**config.mk**
```make
export PLATFORM = ihp-sg13g2
export DESIGN_NAME = stage_id
export DESIGN_NICKNAME = d
export VERILOG_FILES = /design/src/rtl/stage_id.sv
export SDC_FILE = /design/constraint.sdc
export NUM_CORES = 2
export LEC_CHECK = 0
export BUFFER_PORTS_ARGS = -buffer_cell sg13g2_buf_4
export CELL_PAD_IN_SITES_DETAIL_PLACEMENT = 1
export CELL_PAD_IN_SITES_GLOBAL_PLACEMENT = 1
export CORE_MARGIN = 30
export CORE_UTILIZATION = 52
export CTS_BUF_LIST = sg13g2_buf_8
export CTS_CLUSTER_SIZE = 7
export DETAILED_ROUTE_END_ITERATION = 8
export PLACE_DENSITY = 0.91
export SLEW_MARGIN = 20
export SYNTH_ARGS = -nofsm -noshare
export SYNTH_HDL_FRONTEND = slang
export SYNTH_SLANG_ARGS = --single-unit
```
**constraint.sdc**
```tcl
create_clock -name clk -period 1.8 [get_ports clk]
set_input_delay 0 -clock clk [delete_from_list [all_inputs] [get_ports clk]]
set_output_delay 0 -clock clk [all_outputs]
set_load 0.03 [all_outputs]
```
**src/rtl/stage_id.sv**
```systemverilog
// ---------------------------------------------------------------------------
// stage_id -- instruction-decode stage of a 5-stage MIPS pipeline.
//
// Decodes the IF/ID instruction, reads the 32x32 register file (written from
// WB with same-cycle bypass), resolves beq/j, detects load-use and
// branch-operand hazards, drives the IF control inputs combinationally and
// registers operands + controls into the ID/EX latch.
//
// Ports:
//   clk, rst_n (sync, active-low), enable (global pipeline enable)
//   inInstruction, inPostPc              IF/ID latch contents
//   inRegWrite, inWriteReg, inWriteData  WB write port
//   inEX_*, inMEM_*                      hazard sources from EX and MEM
//   outAddId, PCSrc, Jump, outPCWrite, outIF_IDWrite, outIF_Flush  -> IF
//   outReadData1/2, outSignExt, outRs/Rt/Rd, control bits, outALUOp -> ID/EX
// ---------------------------------------------------------------------------

// Register file: 32x32, r0 hardwired to zero, WB write bypassed to the reads
// so an instruction in ID sees the value being written back this cycle.
module stage_id_regfile (
  input  logic        clk,
  input  logic        rst_n,
  input  logic        we,
  input  logic [4:0]  waddr,
  input  logic [31:0] wdata,
  input  logic [4:0]  raddr1,
  input  logic [4:0]  raddr2,
  output logic [31:0] rdata1,
  output logic [31:0] rdata2
);
  logic [31:0] rf_q [32];
  logic [31:0] rf_d [32];
  logic        wr_en;

  assign wr_en = we && (waddr != 5'd0);

  always_comb begin
    rf_d = rf_q;
    if (wr_en) rf_d[waddr] = wdata;
  end

  always_ff @(posedge clk) begin
    if (!rst_n) rf_q <= '{default: '0};
    else        rf_q <= rf_d;
  end

  always_comb begin
    rdata1 = rf_q[raddr1];
    rdata2 = rf_q[raddr2];
    if (wr_en && waddr == raddr1) rdata1 = wdata;
    if (wr_en && waddr == raddr2) rdata2 = wdata;
    if (raddr1 == 5'd0) rdata1 = '0;
    if (raddr2 == 5'd0) rdata2 = '0;
  end
endmodule

module stage_id (
  input  logic        clk,
  input  logic        rst_n,
  input  logic        enable,
  input  logic [31:0] inInstruction,
  input  logic [31:0] inPostPc,
  input  logic        inRegWrite,
  input  logic [4:0]  inWriteReg,
  input  logic [31:0] inWriteData,
  input  logic        inEX_MemRead,
  input  logic        inEX_RegWrite,
  input  logic [4:0]  inEX_WriteReg,
  input  logic        inMEM_MemRead,
  input  logic [4:0]  inMEM_WriteReg,
  output logic [31:0] outAddId,
  output logic        PCSrc,
  output logic        Jump,
  output logic        outPCWrite,
  output logic        outIF_IDWrite,
  output logic        outIF_Flush,
  output logic [31:0] outReadData1,
  output logic [31:0] outReadData2,
  output logic [31:0] outSignExt,
  output logic [4:0]  outRs,
  output logic [4:0]  outRt,
  output logic [4:0]  outRd,
  output logic        outRegDst,
  output logic        outALUSrc,
  output logic        outMemRead,
  output logic        outMemWrite,
  output logic        outMemToReg,
  output logic        outRegWrite,
  output logic [1:0]  outALUOp
);
  localparam logic [5:0] OP_RTYPE = 6'h00;
  localparam logic [5:0] OP_LW    = 6'h23;
  localparam logic [5:0] OP_SW    = 6'h2B;
  localparam logic [5:0] OP_ADDI  = 6'h08;
  localparam logic [5:0] OP_BEQ   = 6'h04;
  localparam logic [5:0] OP_J     = 6'h02;

  typedef struct packed {
    logic       reg_dst;
    logic       alu_src;
    logic       mem_read;
    logic       mem_write;
    logic       mem_to_reg;
    logic       reg_write;
    logic [1:0] alu_op;
  } ctl_t;

  typedef struct packed {
    ctl_t        ctl;
    logic [31:0] rd1;
    logic [31:0] rd2;
    logic [31:0] sext;
    logic [4:0]  rs;
    logic [4:0]  rt;
    logic [4:0]  rd;
  } idex_t;

  // Instruction fields
  logic [5:0]  op;
  logic [4:0]  rs, rt, rd;
  logic [31:0] sext;

  assign op   = inInstruction[31:26];
  assign rs   = inInstruction[25:21];
  assign rt   = inInstruction[20:16];
  assign rd   = inInstruction[15:11];
  assign sext = {{16{inInstruction[15]}}, inInstruction[15:0]};

  logic [31:0] rd1, rd2;

  stage_id_regfile u_rf (
    .clk    (clk),
    .rst_n  (rst_n),
    .we     (inRegWrite),
    .waddr  (inWriteReg),
    .wdata  (inWriteData),
    .raddr1 (rs),
    .raddr2 (rt),
    .rdata1 (rd1),
    .rdata2 (rd2)
  );

  // Main decoder
  ctl_t ctl;
  logic is_beq, is_j, uses_rs, uses_rt;

  always_comb begin
    ctl = '0;
    unique case (op)
      OP_RTYPE: begin ctl.reg_dst = 1'b1; ctl.reg_write = 1'b1; ctl.alu_op = 2'd2; end
      OP_LW:    begin ctl.alu_src = 1'b1; ctl.mem_read = 1'b1; ctl.mem_to_reg = 1'b1;
                      ctl.reg_write = 1'b1; end
      OP_SW:    begin ctl.alu_src = 1'b1; ctl.mem_write = 1'b1; end
      OP_ADDI:  begin ctl.alu_src = 1'b1; ctl.reg_write = 1'b1; end
      OP_BEQ:   ctl.alu_op = 2'd1;
      default:  ctl = '0;
    endcase
  end

  assign is_beq  = (op == OP_BEQ);
  assign is_j    = (op == OP_J);
  assign uses_rs = !is_j;
  assign uses_rt = (op == OP_RTYPE) || (op == OP_SW) || is_beq;

  // Hazard detection. A beq resolves in ID, so it must also wait for any ALU
  // result still in EX and for a load that has only reached MEM.
  logic ex_hit_rs, ex_hit_rt, mem_hit_rs, mem_hit_rt;
  logic load_use, br_stall, stall;

  assign ex_hit_rs  = (inEX_WriteReg != 5'd0) && (inEX_WriteReg == rs);
  assign ex_hit_rt  = (inEX_WriteReg != 5'd0) && (inEX_WriteReg == rt);
  assign mem_hit_rs = (inMEM_WriteReg != 5'd0) && (inMEM_WriteReg == rs);
  assign mem_hit_rt = (inMEM_WriteReg != 5'd0) && (inMEM_WriteReg == rt);

  assign load_use = inEX_MemRead && ((uses_rs && ex_hit_rs) || (uses_rt && ex_hit_rt));
  assign br_stall = is_beq && ((inEX_RegWrite && (ex_hit_rs || ex_hit_rt)) ||
                               (inMEM_MemRead && (mem_hit_rs || mem_hit_rt)));
  assign stall    = load_use || br_stall;

  // IF control: combinational, gated by reset and enable; stall beats redirect.
  logic run, advance, taken;

  assign run     = rst_n && enable;
  assign advance = run && !stall;
  assign taken   = advance && is_beq && (rd1 == rd2);

  assign outPCWrite    = advance;
  assign outIF_IDWrite = advance;
  assign PCSrc         = taken;
  assign Jump          = advance && is_j;
  assign outIF_Flush   = taken || (advance && is_j);
  assign outAddId      = inPostPc + {sext[29:0], 2'b00};

  // ID/EX latch. A stall inserts a bubble: controls cleared, data still captured.
  idex_t idex_d, idex_q;

  always_comb begin
    idex_d = idex_q;
    if (enable) begin
      idex_d.ctl  = stall ? '0 : ctl;
      idex_d.rd1  = rd1;
      idex_d.rd2  = rd2;
      idex_d.sext = sext;
      idex_d.rs   = rs;
      idex_d.rt   = rt;
      idex_d.rd   = rd;
    end
  end

  always_ff @(posedge clk) begin
    if (!rst_n) idex_q <= '0;
    else        idex_q <= idex_d;
  end

  assign outReadData1 = idex_q.rd1;
  assign outReadData2 = idex_q.rd2;
  assign outSignExt   = idex_q.sext;
  assign outRs        = idex_q.rs;
  assign outRt        = idex_q.rt;
  assign outRd        = idex_q.rd;
  assign outRegDst    = idex_q.ctl.reg_dst;
  assign outALUSrc    = idex_q.ctl.alu_src;
  assign outMemRead   = idex_q.ctl.mem_read;
  assign outMemWrite  = idex_q.ctl.mem_write;
  assign outMemToReg  = idex_q.ctl.mem_to_reg;
  assign outRegWrite  = idex_q.ctl.reg_write;
  assign outALUOp     = idex_q.ctl.alu_op;
endmodule

```
==> summary.md, run 1 <==
| Metric | Value |
|---|---|
| Post-Syn Instances | `roughly 6700` |
| Yosys cell types | `a little over 40` |
| Placed cell count | `9286` |
| Largest net degree at the start of global routing | `17` |
| Post-DP HPWL | `approximately 350000 µm` |
| Max Buffers Root-to-Sink | `4` |
| Post-synth top cells | `dfrbpq_1, nand2_1, a21oi_1` |
| RD Place Congestion | `about 0.59` |
| Halt Stage | `global routing (5_1_grt)` |
| H-tree levels | `5` |
| Worst EP Category | `output port` |
| Most used DFF post-synth | `dfrbpq_1` |
| Status | `stopped before the end` |
| I/O Buffers | `around 270` |
| DIE WIDTH | `between 500 and 600 µm` |
| Syn_area_per_cell | `18.2 µm²` |
| Share of the synthesized area in the top cell type | `0.439` |
| Synth area leader | `dfrbpq_1` |
| Log Error | `[ERROR DPL-0033] detailed placement checks failed during check placement.` |
| Sequential area share after synthesis | `0.439` |
| GRT repair_timing worst endpoint | `outIF_Flush` |
| Cell area after synthesis | `121000 µm²` |
| Synth top area cells | `dfrbpq_1, mux4_1, a21oi_1` |
| Synth Warn # | `1` |
| Clock sinks | `between 1000 and 1500` |
| Number of antenna violations at the first check in global routing | `3` |
| Synth Register Bits | `roughly 1100` |
| Ports | `approximately 270` |
| CTS buffer count | `slightly above 200` |
| Initial core utilization | `0.524` |
| Root buffer cell | `buf_8` |
| Num rows | `127` |
| Top-count cell post-synth | `dfrbpq_1` |
| Die Y | `between 500 and 600 µm` |
| Pre-CTS WS | `-1110 ps` |
metrics by stage:
| stage | setup TNS (ps) | util | instance area (µm²) | hold WS (ps) |
|---|---|---|---|---|
| 3_5_place_dp | -9530 | 0.621 | 144000 | 0.120 |
| 2_1_floorplan | -45.5 | - | 129000 | 110 |
| 4_1_cts | -4050 | 0.650 | 151000 | 0.115 |
| 3_3_place_gp | -4050 | 0.621 | 144000 | 0.120 |
cells by family after synthesis:
logic type      synth area share
buf+inv                   0.0771
xor+xnor                  0.0127
simple gates               0.153
other cells            0.0000598
mux                        0.205
flops                      0.439
compound gates             0.113
repair_timing:
item | 4_1_cts
endpoints found under the setup margin | 18
endpoints found under the hold margin | 430
gates resized for setup | 54
setup buffers | 43
pin swaps | 34
hold buffers | 80
==> run 2: changes to the inputs <==
- CELL_PAD_IN_SITES_DETAIL_PLACEMENT: 1 -> not set
- CELL_PAD_IN_SITES_GLOBAL_PLACEMENT: 1 -> not set
- CORE_UTILIZATION: 52 -> 40
- CTS_BUF_LIST: sg13g2_buf_8 -> not set
- CTS_CLUSTER_SIZE: 7 -> not set
- PLACE_DENSITY: 0.91 -> not set
- PLACE_DENSITY_LB_ADDON: not set -> 0.15
==> run 2 against run 1 <==
Compared with the run above:
- the flow now finishes, with violations (max-fanout violations, negative setup slack)
- synthesized area unchanged
- synthesized cell count unchanged
==> summary.md, run 2 <==
| Metric | Value |
|---|---|
| Fin Clk Skew | `21.6 ps` |
| Ports | `274 (unchanged)` |
| CTS tree | `built` |
| Leakage dissipation | `10000 nW` |
| Synth-to-Final Area Change | `29.3%` |
| Post-Syn Instances | `6683 (unchanged)` |
| Minimum clock period | `between 2000 and 3000 ps` |
| Cell area after synthesis | `121000 µm² (unchanged)` |
| Synth Register Bits | `1088 (unchanged)` |
| Final worst slack | `-1050 ps` |
| DR iter-0 viols | `about 4300` |
| Synth Warn # | `1 (unchanged)` |
| First-pass GRT wire length | `between 500000 and 600000 µm` |
| Num rows | `145 (+14%)` |
| Final total power | `0.0636 W` |
| Post-DP HPWL | `304000 µm (-13%)` |
| Setup crit start kind | `register` |
| Detailed Routing Iterations Pass 1 | `6` |
| Worst Tran Pin Value | `491 ps` |
| I/O Buffers | `269 (unchanged)` |
| Yosys cell types | `41 (unchanged)` |
| Root buffer cell | `buf_16` |
| Commonest non-fill, non-tap cell in the layout | `buf_1` |
| Final ANT Viol Nets | `0` |
| Final setup viols | `3` |
| Final hold vios | `0` |
| # Taps | `0` |
| Number of antenna violations at the first check in global routing | `4` |
| Max-cap check violation count | `0` |
| Worst-path clk slew | `about 20 ps` |
| Die area | `373000 µm²` |
| Clock sinks | `1088 (unchanged)` |
| Pre-CTS WS | `-1260 ps (-147 ps)` |
| Max Buffers Root-to-Sink | `4 (unchanged)` |
| Largest net degree at the start of global routing | `17` |
| Vias in the first global route | `61100` |
| Via/cell ratio | `around 6.3` |
| CP endpoint kind | `primary output` |
| Path type of the worst setup path | `register to primary output` |
| WP data arrival | `2850 ps` |
| Initial core utilization | `0.402 (-0.122)` |
| Gr usage total | `0.130` |
| Via count | `61300` |
| RSZ-0062 raised after global routing | `true` |
| Synth area leader | `dfrbpq_1` |
| Failing checks | `max-fanout violations, negative setup slack` |
| Crit Path Max Fanout | `3` |
| WL/cell | `between 30 and 40 µm` |
| Layout cell share with drive strength beyond 1 | `0.120` |
| H-tree levels | `5 (unchanged)` |
| DIE WIDTH | `611 µm (+12%)` |
| Routed wire length | `389000 µm` |
| Most used DFF post-synth | `dfrbpq_1` |
| Grt ovf | `0` |
| Peak supply drop | `0.0189 V` |
| Syn_area_per_cell | `18.2 µm² (unchanged)` |
| RD Place Congestion | `0.559 (-5.8%)` |
| Synth top area cells | `dfrbpq_1, mux4_1, a21oi_1` |
| CTS buffer count | `185 (-9.8%)` |
| Relative slew margins | `0.804` |
| Core area | `between 300000 and 400000 µm²` |
| Clock Latency Late Sink | `between 400 and 500 ps` |
| DRC violations left | `0` |
| Nets | `9887` |
| Share of the synthesized area in the top cell type | `0.439 (unchanged)` |
| Pins over their fanout limit | `2` |
| Max FFs per register | `roughly 990` |
| Largest Register | `u_rf.rf_q` |
| Tightest Hold Check Type | `input pin to primary output` |
| Max Fclk | `between 300 and 400 MHz` |
| Final Util | `0.521` |
| Pwr per Cell Area | `between 400 and 500 nW/µm²` |
| Period Utilization, post-route | `1.58` |
| Sequential area share after synthesis | `0.439 (unchanged)` |
| Top-count cell post-synth | `dfrbpq_1` |
| Most frequent cells in the layout | `buf_1, tiehi, dfrbpq_1` |
| Die Y | `611 µm (+12%)` |
| Post-synth top cells | `dfrbpq_1, nand2_1, a21oi_1` |
| Final Max Slew Viols | `0` |
| Status | `finished with violations` |
| Worst Path Required | `between 1500 and 2000 ps` |
==> run 2: cell counts after synthesis <==
Identical to the previous run, type by type.
==> run 2: area by class of cell <==
class                   instances  area, µm²
repair buffers               2647      27800
flip-flops and latches       1088      53300
tie cells                    1088       7900
multi-input cells            4695      58800
fillers                     16800     145000
diodes                          5       27.2
inverters                      64        352
clock buffers                 193       8750
==> run 2: stage by stage <==
step | TNS, ps | cell area (µm²) | hold slack [ps] | std cells
3_5_place_dp | -7020 | 146000 | 0.120 | 9474
3_3_place_gp | -5440 | 146000 | 0.120 | 9472
6_report | -2120 | 157000 | 0.0246 | 9780
2_1_floorplan | -45.5 | 129000 | 110 | 7770
4_1_cts | -2700 | 157000 | 0.120 | 9762
5_1_grt | -2490 | 157000 | 0.345 | 9775
==> run 2: power by group <==
group | internal, W | switching [W] | total [W]
registers | 0.0331 | 0.000123 | 0.0332
clock network | 0.0156 | 0.00830 | 0.0239
logic | 0.00298 | 0.00348 | 0.00646
total | 0.0517 | 0.0119 | 0.0636
==> run 2: path summary, 6_finish.rpt <==
kind,to,from,slack (ps),depth (start not counted)
worst max-delay path,outIF_Flush,u_rf.rf_q[769],-1050,14
worst min-delay path,outAddId[0],inPostPc[0],0.02,0
worst max register to register,outReadData1[13],u_rf.rf_q[77],80,11
worst min register to register,outRs[2],outRs[2],310,2
==> run 2: what timing repair did <==
action / CTS / global route
hold buffers: 87 / 4
resized for setup: 15 / 37
setup endpoints to repair: 2 / 22
endpoints found under the hold margin: 524 / 4
pin swaps: 17 / 22
setup buffers: 10 / 15
==> run 2: critical path: stages (launching register included) <==
cell	delay (ps)
dfrbpq_1	210
mux4_1	190
nor2_1	40
a21o_1	110
mux4_1	210
a21oi_1	290
xor2_1	160
nor4_2	270
buf_2	150
nand4_1	120
buf_2	110
nor4_2	240
buf_2	150
or2_2	90
buf_8	80
==> run 2: metal layers <==
| metal | global-route usage | wire [µm] |
|---|---|---|
| Metal2 | 0.287 | 178000 |
| Metal3 | 0.233 | 190000 |
| Metal4 | 0.00543 | 19400 |
| Metal5 | 0.000722 | 1130 |
==> run 2: kinds of logic (layout without fill, tap and decap cells) <==
group / after synthesis / in the layout / share of synthesized area
DFF: 1088 / 1088 / 0.439
muxes: 860 / 860 / 0.205
xor gates and xnor gates: 106 / 106 / 0.0127
buffers and inverters: 899 / 2904 / 0.0771
AOI/OAI and AO/OA: 1461 / 1461 / 0.113
other: 1 / 1093 / 0.0000598
and+or+nand+nor: 2268 / 2268 / 0.153
Note: power is estimated with default switching activity, not from simulation.
